$ cat config.mk
export PLATFORM = asap7
export DESIGN_NAME = payload_enq_ctrl_flat
export DESIGN_NICKNAME = d
export VERILOG_FILES = /design/src/rtl/tcp_pkg.sv /design/src/rtl/payload_enq_ctrl_if.sv /design/src/rtl/payload_enq_ctrl.sv /design/src/flat_wrapper.sv
export SDC_FILE = /design/constraint.sdc
export NUM_CORES = 1
export LEC_CHECK = 0
export BUFFER_PORTS_ARGS = -buffer_cell BUFx2_ASAP7_75t_R
export CAP_MARGIN = 25
export CORE_MARGIN = 1.5
export CORE_UTILIZATION = 63
export CORNER = BC
export CTS_CLUSTER_DIAMETER = 50
export CTS_CLUSTER_SIZE = 8
export DETAILED_ROUTE_END_ITERATION = 6
export GPL_TIMING_DRIVEN = 0
export PLACE_DENSITY = 0.89
export SLEW_MARGIN = 20
export SYNTH_ARGS = -nofsm -noshare
export SYNTH_HDL_FRONTEND = slang
export SYNTH_SLANG_ARGS = --single-unit
$ cat constraint.sdc
# times in ps, capacitances in fF
create_clock -name clk -period 920 [get_ports clk]
set_clock_uncertainty 10 [all_clocks]
set_input_delay 92 -clock clk [delete_from_list [all_inputs] [get_ports clk]]
set_output_delay 92 -clock clk [all_outputs]
set_load 10 [all_outputs]
$ cat src/rtl/tcp_pkg.sv
// Shared TCP engine widths and the enqueue length type.
package tcp_pkg;
  localparam int unsigned FLOWID_W         = 8;
  localparam int unsigned TX_PAYLOAD_PTR_W = 14;

  // Lengths and pointers both carry one wrap bit above the buffer index.
  typedef logic [TX_PAYLOAD_PTR_W:0] enq_len_t;
endpackage

$ cat src/rtl/payload_enq_ctrl_if.sv
// Enqueue request/response, head/tail pointer read ports and tail write port.
interface payload_enq_ctrl_if;
  import tcp_pkg::*;

  logic                enq_req_val;
  logic                enq_req_rdy;
  logic [FLOWID_W-1:0] enq_req_flowid;
  enq_len_t            enq_req_len;

  logic                enq_resp_val;
  logic                enq_resp_rdy;
  logic [FLOWID_W-1:0] enq_resp_flowid;
  logic                enq_resp_ok;
  enq_len_t            enq_resp_ptr;

  logic                head_rd_req_val;
  logic                head_rd_req_rdy;
  logic [FLOWID_W-1:0] head_rd_req_flowid;
  logic                head_rd_resp_val;
  logic                head_rd_resp_rdy;
  enq_len_t            head_rd_resp_data;

  logic                tail_rd_req_val;
  logic                tail_rd_req_rdy;
  logic [FLOWID_W-1:0] tail_rd_req_flowid;
  logic                tail_rd_resp_val;
  logic                tail_rd_resp_rdy;
  enq_len_t            tail_rd_resp_data;

  logic                tail_wr_req_val;
  logic                tail_wr_req_rdy;
  logic [FLOWID_W-1:0] tail_wr_req_flowid;
  enq_len_t            tail_wr_req_data;

  modport master (
    input  enq_req_val, enq_req_flowid, enq_req_len,
    output enq_req_rdy,
    output enq_resp_val, enq_resp_flowid, enq_resp_ok, enq_resp_ptr,
    input  enq_resp_rdy,
    output head_rd_req_val, head_rd_req_flowid, head_rd_resp_rdy,
    input  head_rd_req_rdy, head_rd_resp_val, head_rd_resp_data,
    output tail_rd_req_val, tail_rd_req_flowid, tail_rd_resp_rdy,
    input  tail_rd_req_rdy, tail_rd_resp_val, tail_rd_resp_data,
    output tail_wr_req_val, tail_wr_req_flowid, tail_wr_req_data,
    input  tail_wr_req_rdy
  );

  modport slave (
    output enq_req_val, enq_req_flowid, enq_req_len,
    input  enq_req_rdy,
    input  enq_resp_val, enq_resp_flowid, enq_resp_ok, enq_resp_ptr,
    output enq_resp_rdy,
    input  head_rd_req_val, head_rd_req_flowid, head_rd_resp_rdy,
    output head_rd_req_rdy, head_rd_resp_val, head_rd_resp_data,
    input  tail_rd_req_val, tail_rd_req_flowid, tail_rd_resp_rdy,
    output tail_rd_req_rdy, tail_rd_resp_val, tail_rd_resp_data,
    input  tail_wr_req_val, tail_wr_req_flowid, tail_wr_req_data,
    output tail_wr_req_rdy
  );
endinterface

$ cat src/rtl/payload_enq_ctrl.sv
// Appends payload bytes to a flow's TX buffer: reads head/tail, checks free
// space, advances the tail and reports the old tail. One request in flight.
module payload_enq_ctrl
  import tcp_pkg::*;
(
  input  logic              clk,
  input  logic              rst,
  payload_enq_ctrl_if.master bus
);

  localparam int unsigned P   = TX_PAYLOAD_PTR_W;
  localparam logic [P+1:0] CAP = {2'b01, {P{1'b0}}};

  typedef enum logic [2:0] {IDLE, RD_REQ, RD_WAIT, WR, RESP} state_t;

  state_t              state_q, state_d;
  logic                req_rdy_q, req_rdy_d;
  logic [FLOWID_W-1:0] flowid_q, flowid_d;
  enq_len_t            len_q, len_d;
  enq_len_t            head_q, head_d;
  enq_len_t            tail_q, tail_d;
  logic                head_got_q, head_got_d;
  logic                tail_got_q, tail_got_d;
  logic                head_req_q, head_req_d;
  logic                tail_req_q, tail_req_d;
  logic                head_rsp_rdy_q, head_rsp_rdy_d;
  logic                tail_rsp_rdy_q, tail_rsp_rdy_d;
  logic                ok_q, ok_d;
  logic                wr_val_q, wr_val_d;
  enq_len_t            wr_data_q, wr_data_d;
  logic                resp_val_q, resp_val_d;

  logic                head_fire, tail_fire;
  enq_len_t            head_cur, tail_cur, used;
  logic [P+1:0]        sum;
  logic                fits;

  assign head_fire = head_rsp_rdy_q & bus.head_rd_resp_val;
  assign tail_fire = tail_rsp_rdy_q & bus.tail_rd_resp_val;

  // The final response may be captured in the same cycle the decision is made.
  assign head_cur = head_got_q ? head_q : bus.head_rd_resp_data;
  assign tail_cur = tail_got_q ? tail_q : bus.tail_rd_resp_data;
  assign used     = tail_cur - head_cur;
  assign sum      = {1'b0, used} + {1'b0, len_q};
  assign fits     = ({1'b0, used} <= CAP) && (sum <= CAP);

  always_comb begin
    state_d        = state_q;
    req_rdy_d      = req_rdy_q;
    flowid_d       = flowid_q;
    len_d          = len_q;
    head_d         = head_q;
    tail_d         = tail_q;
    head_got_d     = head_got_q;
    tail_got_d     = tail_got_q;
    head_req_d     = head_req_q;
    tail_req_d     = tail_req_q;
    head_rsp_rdy_d = head_rsp_rdy_q;
    tail_rsp_rdy_d = tail_rsp_rdy_q;
    ok_d           = ok_q;
    wr_val_d       = wr_val_q;
    wr_data_d      = wr_data_q;
    resp_val_d     = resp_val_q;

    if (head_fire) begin
      head_d         = bus.head_rd_resp_data;
      head_got_d     = 1'b1;
      head_rsp_rdy_d = 1'b0;
    end
    if (tail_fire) begin
      tail_d         = bus.tail_rd_resp_data;
      tail_got_d     = 1'b1;
      tail_rsp_rdy_d = 1'b0;
    end

    unique case (state_q)
      IDLE: begin
        req_rdy_d = 1'b1;
        if (bus.enq_req_val && req_rdy_q) begin
          req_rdy_d  = 1'b0;
          flowid_d   = bus.enq_req_flowid;
          len_d      = bus.enq_req_len;
          head_req_d = 1'b1;
          tail_req_d = 1'b1;
          head_got_d = 1'b0;
          tail_got_d = 1'b0;
          state_d    = RD_REQ;
        end
      end
      RD_REQ: begin
        // Each read port completes independently; a response may arrive
        // while the other request is still stalled.
        if (head_req_q && bus.head_rd_req_rdy) begin
          head_req_d     = 1'b0;
          head_rsp_rdy_d = 1'b1;
        end
        if (tail_req_q && bus.tail_rd_req_rdy) begin
          tail_req_d     = 1'b0;
          tail_rsp_rdy_d = 1'b1;
        end
        if ((!head_req_q || bus.head_rd_req_rdy) &&
            (!tail_req_q || bus.tail_rd_req_rdy))
          state_d = RD_WAIT;
      end
      RD_WAIT: begin
        if ((head_got_q || head_fire) && (tail_got_q || tail_fire)) begin
          ok_d = fits;
          if (fits && (len_q != '0)) begin
            wr_val_d  = 1'b1;
            wr_data_d = tail_cur + len_q;
            state_d   = WR;
          end else begin
            resp_val_d = 1'b1;
            state_d    = RESP;
          end
        end
      end
      WR: begin
        if (bus.tail_wr_req_rdy) begin
          wr_val_d   = 1'b0;
          resp_val_d = 1'b1;
          state_d    = RESP;
        end
      end
      RESP: begin
        if (bus.enq_resp_rdy) begin
          resp_val_d = 1'b0;
          req_rdy_d  = 1'b1;
          state_d    = IDLE;
        end
      end
      default: state_d = IDLE;
    endcase
  end

  always_ff @(posedge clk) begin
    if (rst) begin
      state_q        <= IDLE;
      req_rdy_q      <= 1'b0;
      flowid_q       <= '0;
      len_q          <= '0;
      head_q         <= '0;
      tail_q         <= '0;
      head_got_q     <= 1'b0;
      tail_got_q     <= 1'b0;
      head_req_q     <= 1'b0;
      tail_req_q     <= 1'b0;
      head_rsp_rdy_q <= 1'b0;
      tail_rsp_rdy_q <= 1'b0;
      ok_q           <= 1'b0;
      wr_val_q       <= 1'b0;
      wr_data_q      <= '0;
      resp_val_q     <= 1'b0;
    end else begin
      state_q        <= state_d;
      req_rdy_q      <= req_rdy_d;
      flowid_q       <= flowid_d;
      len_q          <= len_d;
      head_q         <= head_d;
      tail_q         <= tail_d;
      head_got_q     <= head_got_d;
      tail_got_q     <= tail_got_d;
      head_req_q     <= head_req_d;
      tail_req_q     <= tail_req_d;
      head_rsp_rdy_q <= head_rsp_rdy_d;
      tail_rsp_rdy_q <= tail_rsp_rdy_d;
      ok_q           <= ok_d;
      wr_val_q       <= wr_val_d;
      wr_data_q      <= wr_data_d;
      resp_val_q     <= resp_val_d;
    end
  end

  assign bus.enq_req_rdy        = req_rdy_q;
  assign bus.enq_resp_val       = resp_val_q;
  assign bus.enq_resp_flowid    = flowid_q;
  assign bus.enq_resp_ok        = ok_q;
  assign bus.enq_resp_ptr       = tail_q;
  assign bus.head_rd_req_val    = head_req_q;
  assign bus.head_rd_req_flowid = flowid_q;
  assign bus.head_rd_resp_rdy   = head_rsp_rdy_q;
  assign bus.tail_rd_req_val    = tail_req_q;
  assign bus.tail_rd_req_flowid = flowid_q;
  assign bus.tail_rd_resp_rdy   = tail_rsp_rdy_q;
  assign bus.tail_wr_req_val    = wr_val_q;
  assign bus.tail_wr_req_flowid = flowid_q;
  assign bus.tail_wr_req_data   = wr_data_q;

endmodule

$ cat src/flat_wrapper.sv
// flat-port wrapper written by rule: the top's interface ports become plain ports
module payload_enq_ctrl_flat import tcp_pkg::*;
  (clk, rst, bus_enq_req_val, bus_enq_req_flowid, bus_enq_req_len, bus_enq_req_rdy, bus_enq_resp_val, bus_enq_resp_flowid, bus_enq_resp_ok, bus_enq_resp_ptr, bus_enq_resp_rdy, bus_head_rd_req_val, bus_head_rd_req_flowid, bus_head_rd_resp_rdy, bus_head_rd_req_rdy, bus_head_rd_resp_val, bus_head_rd_resp_data, bus_tail_rd_req_val, bus_tail_rd_req_flowid, bus_tail_rd_resp_rdy, bus_tail_rd_req_rdy, bus_tail_rd_resp_val, bus_tail_rd_resp_data, bus_tail_wr_req_val, bus_tail_wr_req_flowid, bus_tail_wr_req_data, bus_tail_wr_req_rdy);
  payload_enq_ctrl_if bus_i ();
  input  logic clk;
  input  logic rst;
  input wire logic [$bits(bus_i.enq_req_val)-1:0] bus_enq_req_val;
  input wire logic [$bits(bus_i.enq_req_flowid)-1:0] bus_enq_req_flowid;
  input wire logic [$bits(bus_i.enq_req_len)-1:0] bus_enq_req_len;
  output wire logic [$bits(bus_i.enq_req_rdy)-1:0] bus_enq_req_rdy;
  output wire logic [$bits(bus_i.enq_resp_val)-1:0] bus_enq_resp_val;
  output wire logic [$bits(bus_i.enq_resp_flowid)-1:0] bus_enq_resp_flowid;
  output wire logic [$bits(bus_i.enq_resp_ok)-1:0] bus_enq_resp_ok;
  output wire logic [$bits(bus_i.enq_resp_ptr)-1:0] bus_enq_resp_ptr;
  input wire logic [$bits(bus_i.enq_resp_rdy)-1:0] bus_enq_resp_rdy;
  output wire logic [$bits(bus_i.head_rd_req_val)-1:0] bus_head_rd_req_val;
  output wire logic [$bits(bus_i.head_rd_req_flowid)-1:0] bus_head_rd_req_flowid;
  output wire logic [$bits(bus_i.head_rd_resp_rdy)-1:0] bus_head_rd_resp_rdy;
  input wire logic [$bits(bus_i.head_rd_req_rdy)-1:0] bus_head_rd_req_rdy;
  input wire logic [$bits(bus_i.head_rd_resp_val)-1:0] bus_head_rd_resp_val;
  input wire logic [$bits(bus_i.head_rd_resp_data)-1:0] bus_head_rd_resp_data;
  output wire logic [$bits(bus_i.tail_rd_req_val)-1:0] bus_tail_rd_req_val;
  output wire logic [$bits(bus_i.tail_rd_req_flowid)-1:0] bus_tail_rd_req_flowid;
  output wire logic [$bits(bus_i.tail_rd_resp_rdy)-1:0] bus_tail_rd_resp_rdy;
  input wire logic [$bits(bus_i.tail_rd_req_rdy)-1:0] bus_tail_rd_req_rdy;
  input wire logic [$bits(bus_i.tail_rd_resp_val)-1:0] bus_tail_rd_resp_val;
  input wire logic [$bits(bus_i.tail_rd_resp_data)-1:0] bus_tail_rd_resp_data;
  output wire logic [$bits(bus_i.tail_wr_req_val)-1:0] bus_tail_wr_req_val;
  output wire logic [$bits(bus_i.tail_wr_req_flowid)-1:0] bus_tail_wr_req_flowid;
  output wire logic [$bits(bus_i.tail_wr_req_data)-1:0] bus_tail_wr_req_data;
  input wire logic [$bits(bus_i.tail_wr_req_rdy)-1:0] bus_tail_wr_req_rdy;
  assign bus_i.enq_req_val = bus_enq_req_val;
  assign bus_i.enq_req_flowid = bus_enq_req_flowid;
  assign bus_i.enq_req_len = bus_enq_req_len;
  assign bus_enq_req_rdy = bus_i.enq_req_rdy;
  assign bus_enq_resp_val = bus_i.enq_resp_val;
  assign bus_enq_resp_flowid = bus_i.enq_resp_flowid;
  assign bus_enq_resp_ok = bus_i.enq_resp_ok;
  assign bus_enq_resp_ptr = bus_i.enq_resp_ptr;
  assign bus_i.enq_resp_rdy = bus_enq_resp_rdy;
  assign bus_head_rd_req_val = bus_i.head_rd_req_val;
  assign bus_head_rd_req_flowid = bus_i.head_rd_req_flowid;
  assign bus_head_rd_resp_rdy = bus_i.head_rd_resp_rdy;
  assign bus_i.head_rd_req_rdy = bus_head_rd_req_rdy;
  assign bus_i.head_rd_resp_val = bus_head_rd_resp_val;
  assign bus_i.head_rd_resp_data = bus_head_rd_resp_data;
  assign bus_tail_rd_req_val = bus_i.tail_rd_req_val;
  assign bus_tail_rd_req_flowid = bus_i.tail_rd_req_flowid;
  assign bus_tail_rd_resp_rdy = bus_i.tail_rd_resp_rdy;
  assign bus_i.tail_rd_req_rdy = bus_tail_rd_req_rdy;
  assign bus_i.tail_rd_resp_val = bus_tail_rd_resp_val;
  assign bus_i.tail_rd_resp_data = bus_tail_rd_resp_data;
  assign bus_tail_wr_req_val = bus_i.tail_wr_req_val;
  assign bus_tail_wr_req_flowid = bus_i.tail_wr_req_flowid;
  assign bus_tail_wr_req_data = bus_i.tail_wr_req_data;
  assign bus_i.tail_wr_req_rdy = bus_tail_wr_req_rdy;
  payload_enq_ctrl u_core (.clk(clk), .rst(rst), .bus(bus_i));
endmodule
==> flow_metrics.py, run 1 <==
metrics = {
    "worst_setup_path": {
        "critPathKind": "register to register",
        "reg2reg_to": "u_core.bus.tail_wr_req_data[11]$_SDFFE_PP0P_",
        "crit_family": "adder cells",
        "worst-path-stages": 22,
        "r2r_cells": 22,
        "crit_arrival_ps": 611,
        "slowest_delay_ps": 56,
        "regToRegSetupSlack_ps": 335,
        "start_kind": "register",
        "cp.required_ps": 947,
        "worstPathBufferInverterCount": 7,
        "r2r-start": "u_core.tail_got_q$_SDFF_PP0_",
        "endpoint_kind": "register",
        "cpMaxStageDelayCell": "FAx1",
        "crit_chain": "INVx2 > BUFx6f > BUFx12f > NAND2x1 > AO221x1 > INVx1 > FAx1 > MAJx2 > FAx1 > FAx1 > INVx1 > MAJx2 > MAJx2 > OA211x2 > AO211x2 > XNOR2x2 > AND5x1 > AO32x1 > BUFx6f > NAND3x2 > BUFx12f > AOI211x1",
        "path_max_fanout": 10,
    },
    "clock_tree": {
        "cts_resized": 0,
        "cts.clk_slew.worst_paths_ps": 19,
        "cts_made_buffers": 9,
        "cts_tree": "done",
        "post-cts-setup-buffers": 0,
        "clk_latency_ps": 50,
        "ctsHoldBuffers": 0,
        "clockRootBuffer": "BUFx4",
        "clockBufferDepth": 2,
        "cts_sinks": 81,
        "cts-htree-levels": 3,
    },
    "floorplan": {
        "rows": 46,
        "initial_core_util_pct": 64.6,
        "die_y_um": 15.7,
        "placeableCoreArea_um2": 158,
        "dieWidth_um": 15.7,
        "dieArea_um2": 247,
        "ios": 132,
    },
    "pwr": {
        "p_switching_mw": 0.285,
        "ir_worst_vdd_mv": 2.00,
        "power_leakage_nw": 80.6,
        "switching_share_pct": 43.1,
        "clock_power_share_pct": 12.7,
        "p_per_area_nw_per_um2": 5730,
        "seqPwrFrac_pct": 25.0,
        "combPwrFrac_pct": 62.2,
        "p_int_mw": 0.377,
    },
    "synth": {
        "synth_nets": 893,
        "yosys-top-cells-area": "DFFHQNx1 23%, OA211x2 8.7%, NAND2x1 7.6%, XNOR2x2 6.1%, BUFx2 4.7%",
        "ys_ff_latch": 81,
        "seq_area_frac_synth_pct": 23.2,
        "synth_flop_cell": "DFFHQNx1",
        "yosys.area.top_type": "DFFHQNx1",
        "ys_warn_count": 1,
        "netlist_area_um2": 102,
        "synthCells": 823,
        "async_flop_share_pct": 0,
        "netlist.area_leader.share_pct": 23.2,
        "synth.distinct_cells": 49,
        "avgSynthCellArea_um2": 0.124,
    },
    "grt": {
        "overflow": 0,
        "grt_pass1_vias": 7389,
        "gr-usage-all-layers_pct": 11.4,
        "grt_pass1_wl_um": 3610,
        "grt_max_degree": 14,
    },
    "job": {
        "max_cap_violations": 0,
    },
    "finish": {
        "utilization_pct": 73.3,
        "areaGrowthSynthToFinish_pct": 13.5,
        "num_antenna_cells": 0,
        "layout_commonest_cell": "BUFx2",
        "multi_input_area_um2": 67.8,
        "drive_gt1_share_pct": 52.4,
        "fillers": 823,
        "mostFrequentLayoutCells": "197 x BUFx2, 90 x INVx1, 89 x NAND2x1",
        "regArea_um2": 23.6,
        "final_area_um2": 116,
        "nets": 1034,
    },
    "place": {
        "dp_slack_ps": 335,
        "gp_congestion": 0.614,
        "port_buffers": 130,
        "hpwl_um": 1900,
        "place_area_um2": 114,
    },
    "timing": {
        "hold_violations": 0,
        "fin_crit_sh_pct": 63.5,
        "fin_crit_ps": 585,
        "setup_viol": 0,
        "rsz0062_at_grt": "no",
        "max_freq_mhz": 1710,
        "tns_ps": 0,
        "postLayoutSetupSlackWorst_ps": 335,
        "worst_pin_slew_ps": 73.2,
        "slew_headroom_pct": 77.1,
        "drv_slew": 0,
        "hold_ws_ps": 31.0,
    },
    "routing": {
        "antenna_left": 0,
        "first_iter_violations": 167,
        "dr.pass1.iters": 5,
        "drt-vias-per-instance": 7.62,
        "vias": 8079,
        "wl_per_cell_um": 2.20,
        "drc_errors": 0,
        "totalWireLength_um": 2340,
    },
    "run_status": {
        "outcome": "completed",
    },
    "hold_path": {
        "hold_start": "u_core.bus.tail_wr_req_data[1]$_SDFFE_PP0P_",
        "hold_path_end": "u_core.bus.tail_wr_req_data[1]$_SDFFE_PP0P_",
        "hp-class": "register to register",
        "holdPathStages": 1,
    },
}
-- cell type report --
cell class	instances	share of cell area, %
multi-input cells	573	58.7
inverters	93	3.58
plain buffers	76	5.45
flip-flops and latches	81	20.4
well taps	92	2.32
clock inverters	4	0.290
repair buffers	130	8.20
clock buffers	11	1.06
-- kinds of logic after synthesis --
group	synth area share, %
adders and majority gates	5.73
AOI/OAI and AO/OA	29.5
xor gates and xnor gates	8.36
and+or+nand+nor	22.9
DFF	23.2
buffers and inverters	10.3
-- worst max path at each step --
stage	from	slack, ps	end
finish	u_core.tail_got_q$_SDFF_PP0_	335	u_core.bus.tail_wr_req_data[11]$_SDFFE_PP0P_
global route	u_core.tail_got_q$_SDFF_PP0_	319	u_core.bus.tail_wr_req_data[11]$_SDFFE_PP0P_
CTS	u_core.tail_got_q$_SDFF_PP0_	341	u_core.bus.tail_wr_req_data[11]$_SDFFE_PP0P_
detailed placement	bus_tail_rd_resp_data[0]	335	u_core.bus.tail_wr_req_data[11]$_SDFFE_PP0P_
global placement	bus_tail_rd_resp_data[0]	341	u_core.bus.tail_wr_req_data[12]$_SDFFE_PP0P_
floorplan	bus_tail_rd_resp_data[0]	378	u_core.bus.tail_wr_req_data[11]$_SDFFE_PP0P_
-- cells in the mapped netlist, types with 6 or more instances --
cell type	count
AO221x1	16
MAJx2	32
OR4x1	7
AO21x1	37
DFFHQNx1	81
AND3x1	17
AND2x2	38
NOR2x1	21
AO31x2	10
OAI21x1	16
INVx1	90
OR3x1	11
AOI21x1	8
XNOR2x2	39
FAx1	8
OR2x2	34
OA211x2	76
XOR2x2	13
AOI211x1	17
OA21x2	19
BUFx2	66
AO211x2	6
AND4x1	15
NAND2x1	89
-- power groups by stage --
stage	logic, mW	registers, mW	clock network [mW]
2_1_floorplan	0.361	0.170	0
3_3_place_gp	0.407	0.171	0
3_5_place_dp	0.410	0.171	0
4_1_cts	0.411	0.166	0.0840
5_1_grt	0.425	0.166	0.0887
6_report	0.412	0.166	0.0842
-- layer usage --
layer | wire, µm | global-route usage (%) | up-vias | share of wire (%)
M3 | 1130 | 23.1 | 596 | 48
M2 | 808 | 24.3 | 4286 | 35
M6 | 0 | 0 | 0 | 0
M7 | 0 | 0 | - | 0
M5 | 88 | 3.41 | 0 | 3.8
M1 | - | - | 3110 | -
M4 | 310 | 4.49 | 87 | 13
-- through the flow --
stage	cells	total power, mW
floorplan	823	0.531
global placement	1045	0.578
detailed placement	1045	0.581
CTS	1060	0.660
global route	1060	0.680
finish	1060	0.662
-- flip-flops by register name (all words and copies together), names as in the netlist, 3 cells and up --
| register | cells |
|---|---|
| u_core.state_q | 3 |
| u_core.bus.enq_resp_flowid | 8 |
| u_core.bus.tail_wr_req_data | 15 |
| u_core.len_q | 15 |
| u_core.bus.enq_resp_ptr | 15 |
| u_core.head_q | 15 |
Power figures use the tool's default switching activity.
==> run 2, diff against run 1 <==
--- a/config.mk
+++ b/config.mk
@@ -8,13 +8,13 @@
 export BUFFER_PORTS_ARGS = -buffer_cell BUFx2_ASAP7_75t_R
 export CAP_MARGIN = 25
 export CORE_MARGIN = 1.5
-export CORE_UTILIZATION = 63
+export CORE_UTILIZATION = 58
 export CORNER = BC
 export CTS_CLUSTER_DIAMETER = 50
 export CTS_CLUSTER_SIZE = 8
 export DETAILED_ROUTE_END_ITERATION = 6
 export GPL_TIMING_DRIVEN = 0
-export PLACE_DENSITY = 0.89
+export PLACE_DENSITY = 0.83
 export SLEW_MARGIN = 20
 export SYNTH_ARGS = -nofsm -noshare
 export SYNTH_HDL_FRONTEND = slang
==> constraint.sdc (replaced) <==
# times in ps, capacitances in fF
create_clock -name clk -period 570 [get_ports clk]
set_clock_uncertainty 10 [all_clocks]
set_input_delay 57 -clock clk [delete_from_list [all_inputs] [get_ports clk]]
set_output_delay 57 -clock clk [all_outputs]
set_load 10 [all_outputs]
==> run 2 against run 1 <==
- flip-flop and latch count did not move
- critical path depth rose by 1
- sequential share of layout area fell by 0.42 points
- fmax rose by 5.3%
- first-iteration DRC count rose by 27%
- via count rose by 0.24%
- largest cell class unchanged
- routed wire length rose by 2.1%
- highest routed layer is now M7
- design area rose by 2.2%
- clock-buffer cell count rose by 2
==> flow_metrics.py, run 2 (same netlist as run 1, synthesis figures left out) <==
metrics = {
    "run_status": {
        "outcome": "completed",
    },
    "timing": {
        "worst_pin_slew_ps": 68.7,
        "drv_slew": 0,
        "slew_headroom_pct": 78.5,
        "tns_ps": 0,
        "postLayoutSetupSlackWorst_ps": 14.6,
        "rsz0062_at_grt": "no",
        "setup_viol": 0,
        "fin_crit_ps": 555,
        "fin_crit_sh_pct": 97.4,
        "hold_violations": 0,
        "max_freq_mhz": 1800,
    },
    "hold_path": {
        "hold_path_end": "u_core.len_q[13]$_SDFFE_PP0P_",
        "holdPathStages": 2,
        "hold_start": "bus_enq_req_len[13]",
        "hp-class": "primary input to register",
    },
    "worst_setup_path": {
        "crit_arrival_ps": 582,
        "start_kind": "register",
        "crit_chain": "BUFx6f > INVx4 > BUFx4f > AND2x2 > AO221x1 > INVx1 > FAx1 > BUFx3 > MAJx2 > FAx1 > FAx1 > INVx1 > MAJx2 > MAJx2 > OA211x2 > AO211x2 > XNOR2x2 > AND5x1 > AO32x1 > BUFx6f > BUFx6f > NAND3x1 > AOI221x1",
        "r2r_cells": 23,
        "critPathKind": "register to register",
        "cp.required_ps": 597,
        "r2r-start": "u_core.head_got_q$_SDFF_PP0_",
        "endpoint_kind": "register",
        "slowest_delay_ps": 41,
        "reg2reg_to": "u_core.state_q[1]$_SDFFE_PP0P_",
        "cpMaxStageDelayCell": "DFFHQNx1",
        "regToRegSetupSlack_ps": 15,
        "path_max_fanout": 10,
    },
    "place": {
        "port_buffers": 130,
        "dp_cells": 1049,
        "dp_slack_ps": -6.71,
        "gp_congestion": 0.597,
        "hpwl_um": 1940,
    },
    "clock_tree": {
        "ctsHoldBuffers": 0,
        "cts_made_buffers": 9,
        "cts_tree": "done",
        "clockRootBuffer": "BUFx4",
        "clockBufferDepth": 2,
        "clk_latency_ps": 50,
        "cts_sinks": 81,
        "cts.clk_slew.worst_paths_ps": 22,
        "cts-htree-levels": 3,
    },
    "pwr": {
        "combPwrFrac_pct": 57.8,
        "p_switching_mw": 0.471,
        "switching_share_pct": 40.6,
        "seqPwrFrac_pct": 23.0,
        "p_per_area_nw_per_um2": 9830,
        "clock_power_share_pct": 19.2,
        "power_leakage_nw": 83.3,
        "p_int_mw": 0.689,
        "ir_worst_vdd_mv": 3.95,
    },
    "floorplan": {
        "placeableCoreArea_um2": 171,
        "initial_core_util_pct": 59.4,
        "ios": 132,
        "dieArea_um2": 264,
        "dieWidth_um": 16.3,
        "rows": 48,
        "die_y_um": 16.3,
    },
    "routing": {
        "first_iter_violations": 212,
        "totalWireLength_um": 2380,
        "dr.pass1.iters": 4,
        "antenna_left": 0,
        "wl_per_cell_um": 2.22,
        "drt-vias-per-instance": 7.55,
        "vias": 8098,
        "drc_errors": 0,
    },
    "finish": {
        "fillers": 928,
        "mostFrequentLayoutCells": "196 x BUFx2, 90 x INVx1, 89 x NAND2x1",
        "layout_commonest_cell": "BUFx2",
        "regArea_um2": 23.6,
        "fin_cells": 1073,
        "areaGrowthSynthToFinish_pct": 15.9,
        "drive_gt1_share_pct": 52.9,
        "nets": 1042,
        "multi_input_area_um2": 67.8,
        "utilization_pct": 68.9,
        "num_antenna_cells": 0,
    },
    "job": {
        "max_cap_violations": 0,
    },
    "grt": {
        "grt_max_degree": 16,
        "overflow": 0,
        "grt_pass1_wl_um": 3680,
        "gr-usage-all-layers_pct": 10.8,
        "grt_pass1_vias": 7472,
    },
}
-- run 2: final cells by class --
cell class	instances	share of cell area, %
clock inverters	3	0.432
clock buffers	13	2.26
inverters	93	3.51
multi-input cells	573	57.4
repair buffers	138	8.67
plain buffers	76	5.33
flip-flops and latches	81	20.0
well taps	96	2.37
-- run 2: routing by layer --
metal	routed length, µm	up-vias	global-route usage, %
M1	-	3127	-
M2	869	4383	23.7
M3	1150	492	21.9
M4	278	87	3.97
M5	84	5	2.74
M6	3	4	0
M7	1	-	0
-- run 2: worst max path at each step --
stage	from	to	slack, ps	cells past startpoint
2_1_floorplan	u_core.tail_got_q$_SDFF_PP0_	u_core.bus.tail_wr_req_data[11]$_SDFFE_PP0P_	34	22
3_3_place_gp	u_core.tail_got_q$_SDFF_PP0_	u_core.bus.tail_wr_req_data[10]$_SDFFE_PP0P_	0.5	22
3_5_place_dp	u_core.tail_got_q$_SDFF_PP0_	u_core.bus.tail_wr_req_data[11]$_SDFFE_PP0P_	-7	22
4_1_cts	u_core.tail_got_q$_SDFF_PP0_	u_core.bus.tail_wr_req_data[4]$_SDFFE_PP0P_	7	23
5_1_grt	u_core.head_got_q$_SDFF_PP0_	u_core.state_q[0]$_SDFFE_PP0P_	2	23
6_report	u_core.head_got_q$_SDFF_PP0_	u_core.state_q[1]$_SDFFE_PP0P_	15	23
-- run 2: timing repair --
| action | CTS | global route |
|---|---|---|
| pin swaps | 1 | 4 |
| resized for setup | 0 | 1 |
| setup buffers | 2 | 6 |
| hold endpoints to repair | 0 | 0 |
| setup endpoints to repair | 13 | 16 |
-- run 2: stage by stage --
| step | hold WS (ps) | power [mW] | cell area [µm²] |
|---|---|---|---|
| after floorplan | 29.1 | 0.857 | 102 |
| after global placement | 30.4 | 0.934 | 114 |
| after detailed placement | 30.6 | 0.939 | 114 |
| after CTS | 13.6 | 1.16 | 117 |
| after global routing | 12.0 | 1.19 | 118 |
| final | 14.7 | 1.16 | 118 |
-- run 2: worst max-delay path: cells and delay by family, from the launching register on --
kind | cells | cell delay, ps
AO/OA/AOI/OAI | 5 | 113
XOR/XNOR | 1 | 21
adder cells (fa/ha/maj) | 6 | 152
buffers and inverters | 8 | 132
flip-flops | 1 | 41
AND/OR/NAND/NOR | 3 | 62
-- run 2: power groups by stage --
stage | clock network (mW) | logic (mW) | registers [mW]
5_1_grt | 0.229 | 0.693 | 0.268
2_1_floorplan | 0 | 0.583 | 0.274
3_3_place_gp | 0 | 0.658 | 0.276
3_5_place_dp | 0 | 0.663 | 0.276
4_1_cts | 0.222 | 0.666 | 0.267
6_report | 0.223 | 0.671 | 0.267
==> run 3, diff against run 2 <==
--- a/config.mk
+++ b/config.mk
@@ -5,16 +5,18 @@
 export SDC_FILE = /design/constraint.sdc
 export NUM_CORES = 1
 export LEC_CHECK = 0
+export ABC_CLOCK_PERIOD_IN_PS = 570
 export BUFFER_PORTS_ARGS = -buffer_cell BUFx2_ASAP7_75t_R
 export CAP_MARGIN = 25
 export CORE_MARGIN = 1.5
-export CORE_UTILIZATION = 58
+export CORE_UTILIZATION = 59
 export CORNER = BC
+export CTS_BUF_LIST = BUFx4_ASAP7_75t_R
 export CTS_CLUSTER_DIAMETER = 50
 export CTS_CLUSTER_SIZE = 8
 export DETAILED_ROUTE_END_ITERATION = 6
 export GPL_TIMING_DRIVEN = 0
-export PLACE_DENSITY = 0.83
+export PLACE_DENSITY = 0.84
 export SLEW_MARGIN = 20
 export SYNTH_ARGS = -nofsm -noshare
 export SYNTH_HDL_FRONTEND = slang
==> run 3 against run 2 <==
- cell count is essentially flat
- die area shrank 1.4%
- sequential power is essentially flat
- global-route usage grew 0.056 points
- combinational power grew 0.6%
- largest power group unchanged
- non-clock buffer count shrank 1
==> flow_metrics.py, run 3 (same netlist as run 1, synthesis figures left out) <==
metrics = {
    "routing": {
        "drt-vias-per-instance": 7.54,
        "totalWireLength_um": 2380,
        "drc_errors": 0,
        "vias": 8084,
        "wl_per_cell_um": 2.22,
        "dr.pass1.iters": 4,
        "antenna_left": 0,
        "first_iter_violations": 247,
    },
    "worst_setup_path": {
        "crit_arrival_ps": 585,
        "r2r_cells": 23,
        "start_kind": "register",
        "r2r-start": "u_core.head_got_q$_SDFF_PP0_",
        "regToRegSetupSlack_ps": 13,
        "path_max_fanout": 10,
        "cp-startpoint": "u_core.head_got_q$_SDFF_PP0_",
        "endpoint_kind": "register",
        "critPathKind": "register to register",
        "cp.required_ps": 598,
    },
    "pwr": {
        "p_per_area_nw_per_um2": 9240,
        "power_leakage_nw": 82.0,
        "ir_worst_vdd_mv": 3.42,
    },
    "floorplan": {
        "die_y_um": 16.1,
        "dieArea_um2": 260,
        "initial_core_util_pct": 59.9,
        "rows": 48,
        "ios": 132,
        "placeableCoreArea_um2": 170,
        "dieWidth_um": 16.1,
    },
    "clock_tree": {
        "clockRootBuffer": "BUFx4",
        "cts.clk_slew.worst_paths_ps": 22,
        "cts_tree": "done",
        "clockBufferDepth": 2,
        "clk_latency_ps": 50,
        "cts-htree-levels": 3,
        "ctsHoldBuffers": 0,
        "cts_made_buffers": 9,
        "cts_sinks": 81,
    },
    "finish": {
        "mostFrequentLayoutCells": "196 x BUFx2, 90 x INVx1, 88 x NAND2x1",
        "nets": 1041,
        "areaGrowthSynthToFinish_pct": 14.5,
        "drive_gt1_share_pct": 53.0,
        "layout_commonest_cell": "BUFx2",
        "num_antenna_cells": 0,
        "utilization_pct": 68.6,
    },
    "place": {
        "port_buffers": 130,
        "gp_congestion": 0.569,
        "hpwl_um": 1950,
        "dp_slack_ps": -6.79,
    },
    "job": {
        "max_cap_violations": 0,
    },
    "timing": {
        "max_freq_mhz": 1800,
        "slew_headroom_pct": 78.2,
        "drv_slew": 0,
        "worst_pin_slew_ps": 69.8,
        "setup_viol": 0,
        "hold_violations": 0,
        "postLayoutSetupSlackWorst_ps": 13.4,
        "fin_crit_sh_pct": 97.7,
        "fin_crit_ps": 557,
        "hold_ws_ps": 14.3,
    },
    "grt": {
        "overflow": 0,
        "grt_pass1_vias": 7300,
        "gr-usage-all-layers_pct": 10.8,
        "grt_max_degree": 16,
        "grt_pass1_wl_um": 3680,
    },
    "hold_path": {
        "hold_start": "bus_enq_req_flowid[1]",
        "hp-class": "primary input to register",
        "holdPathStages": 2,
    },
    "run_status": {
        "outcome": "completed",
    },
}
==> run 3: changes by cell type in the layout (fill, tap and decap cells not counted) <==
cell          previous run  this run
CKINVDCx5p33             1         0
BUFx6f                   5         4
NAND2x2                  1         2
BUFx12f                  2         3
INVx5                    0         3
AND2x2                  38        37
NAND2x1                 89        88
AND2x4                   2         3
INVx4                    1         3
BUFx3                   10         9
BUFx24                   4         0
==> run 3: through the flow <==
stage,setup TNS [ps],power (mW),instances,cell area (µm²)
6_report,0,1.08,1072,117
5_1_grt,-5.41,1.11,1072,117
4_1_cts,0,1.07,1066,116
3_5_place_dp,-62.5,0.940,1049,114
3_3_place_gp,0,0.934,1049,114
2_1_floorplan,0,0.857,823,102
==> run 3: routing by layer <==
| layer | global-route usage, % | wire, µm |
|---|---|---|
| M2 | 23.5 | 840 |
| M3 | 22.1 | 1170 |
| M4 | 4.18 | 294 |
| M5 | 2.75 | 76 |
| M6 | 0 | 0 |
| M7 | 0 | 0 |
==> run 3: layout make-up <==
class	instances	area, µm²
clock buffers	9	0.919
well taps	96	2.80
repair buffers	137	10.1
inverters	93	4.14
clock inverters	7	0.671
flip-flops and latches	81	23.6
plain buffers	76	6.42
fillers	911	53.4
multi-input cells	573	67.9
==> run 3: report_power, final <==
group / internal [mW] / switching, mW
clock: 0.0471 / 0.0884
sequential: 0.252 / 0.0146
combinational: 0.306 / 0.369
total: 0.605 / 0.472
==> run 3: worst paths after layout <==
check                                                       to
setup / recovery  u_core.bus.tail_wr_req_data[11]$_SDFFE_PP0P_
hold / removal      u_core.bus.enq_resp_flowid[1]$_SDFFE_PP0P_
setup reg to reg  u_core.bus.tail_wr_req_data[11]$_SDFFE_PP0P_
hold reg to reg        u_core.bus.tail_wr_req_val$_SDFFE_PP0P_
==> run 3: worst max-delay path, cell delays in order, from the launching register on <==
cell and delay [ps]:
DFFHQNx1 41, BUFx6f 18, INVx4 11, BUFx4f 21
AND2x2 19, AO221x1 24, INVx1 14, FAx1 32
BUFx3 19, MAJx2 23, FAx1 30, FAx1 28
INVx1 14, MAJx2 21, MAJx2 19, OA211x2 24
AO211x2 27, XNOR2x2 22, AND5x1 30, AO32x1 21
BUFx6f 17, NAND3x2 15, BUFx12f 19, AOI211x1 11
==> run 3: timing repair <==
item	CTS	global route
endpoints found under the setup margin	14	20
setup buffers	1	6
resized for setup	0	4
pin swaps	1	5
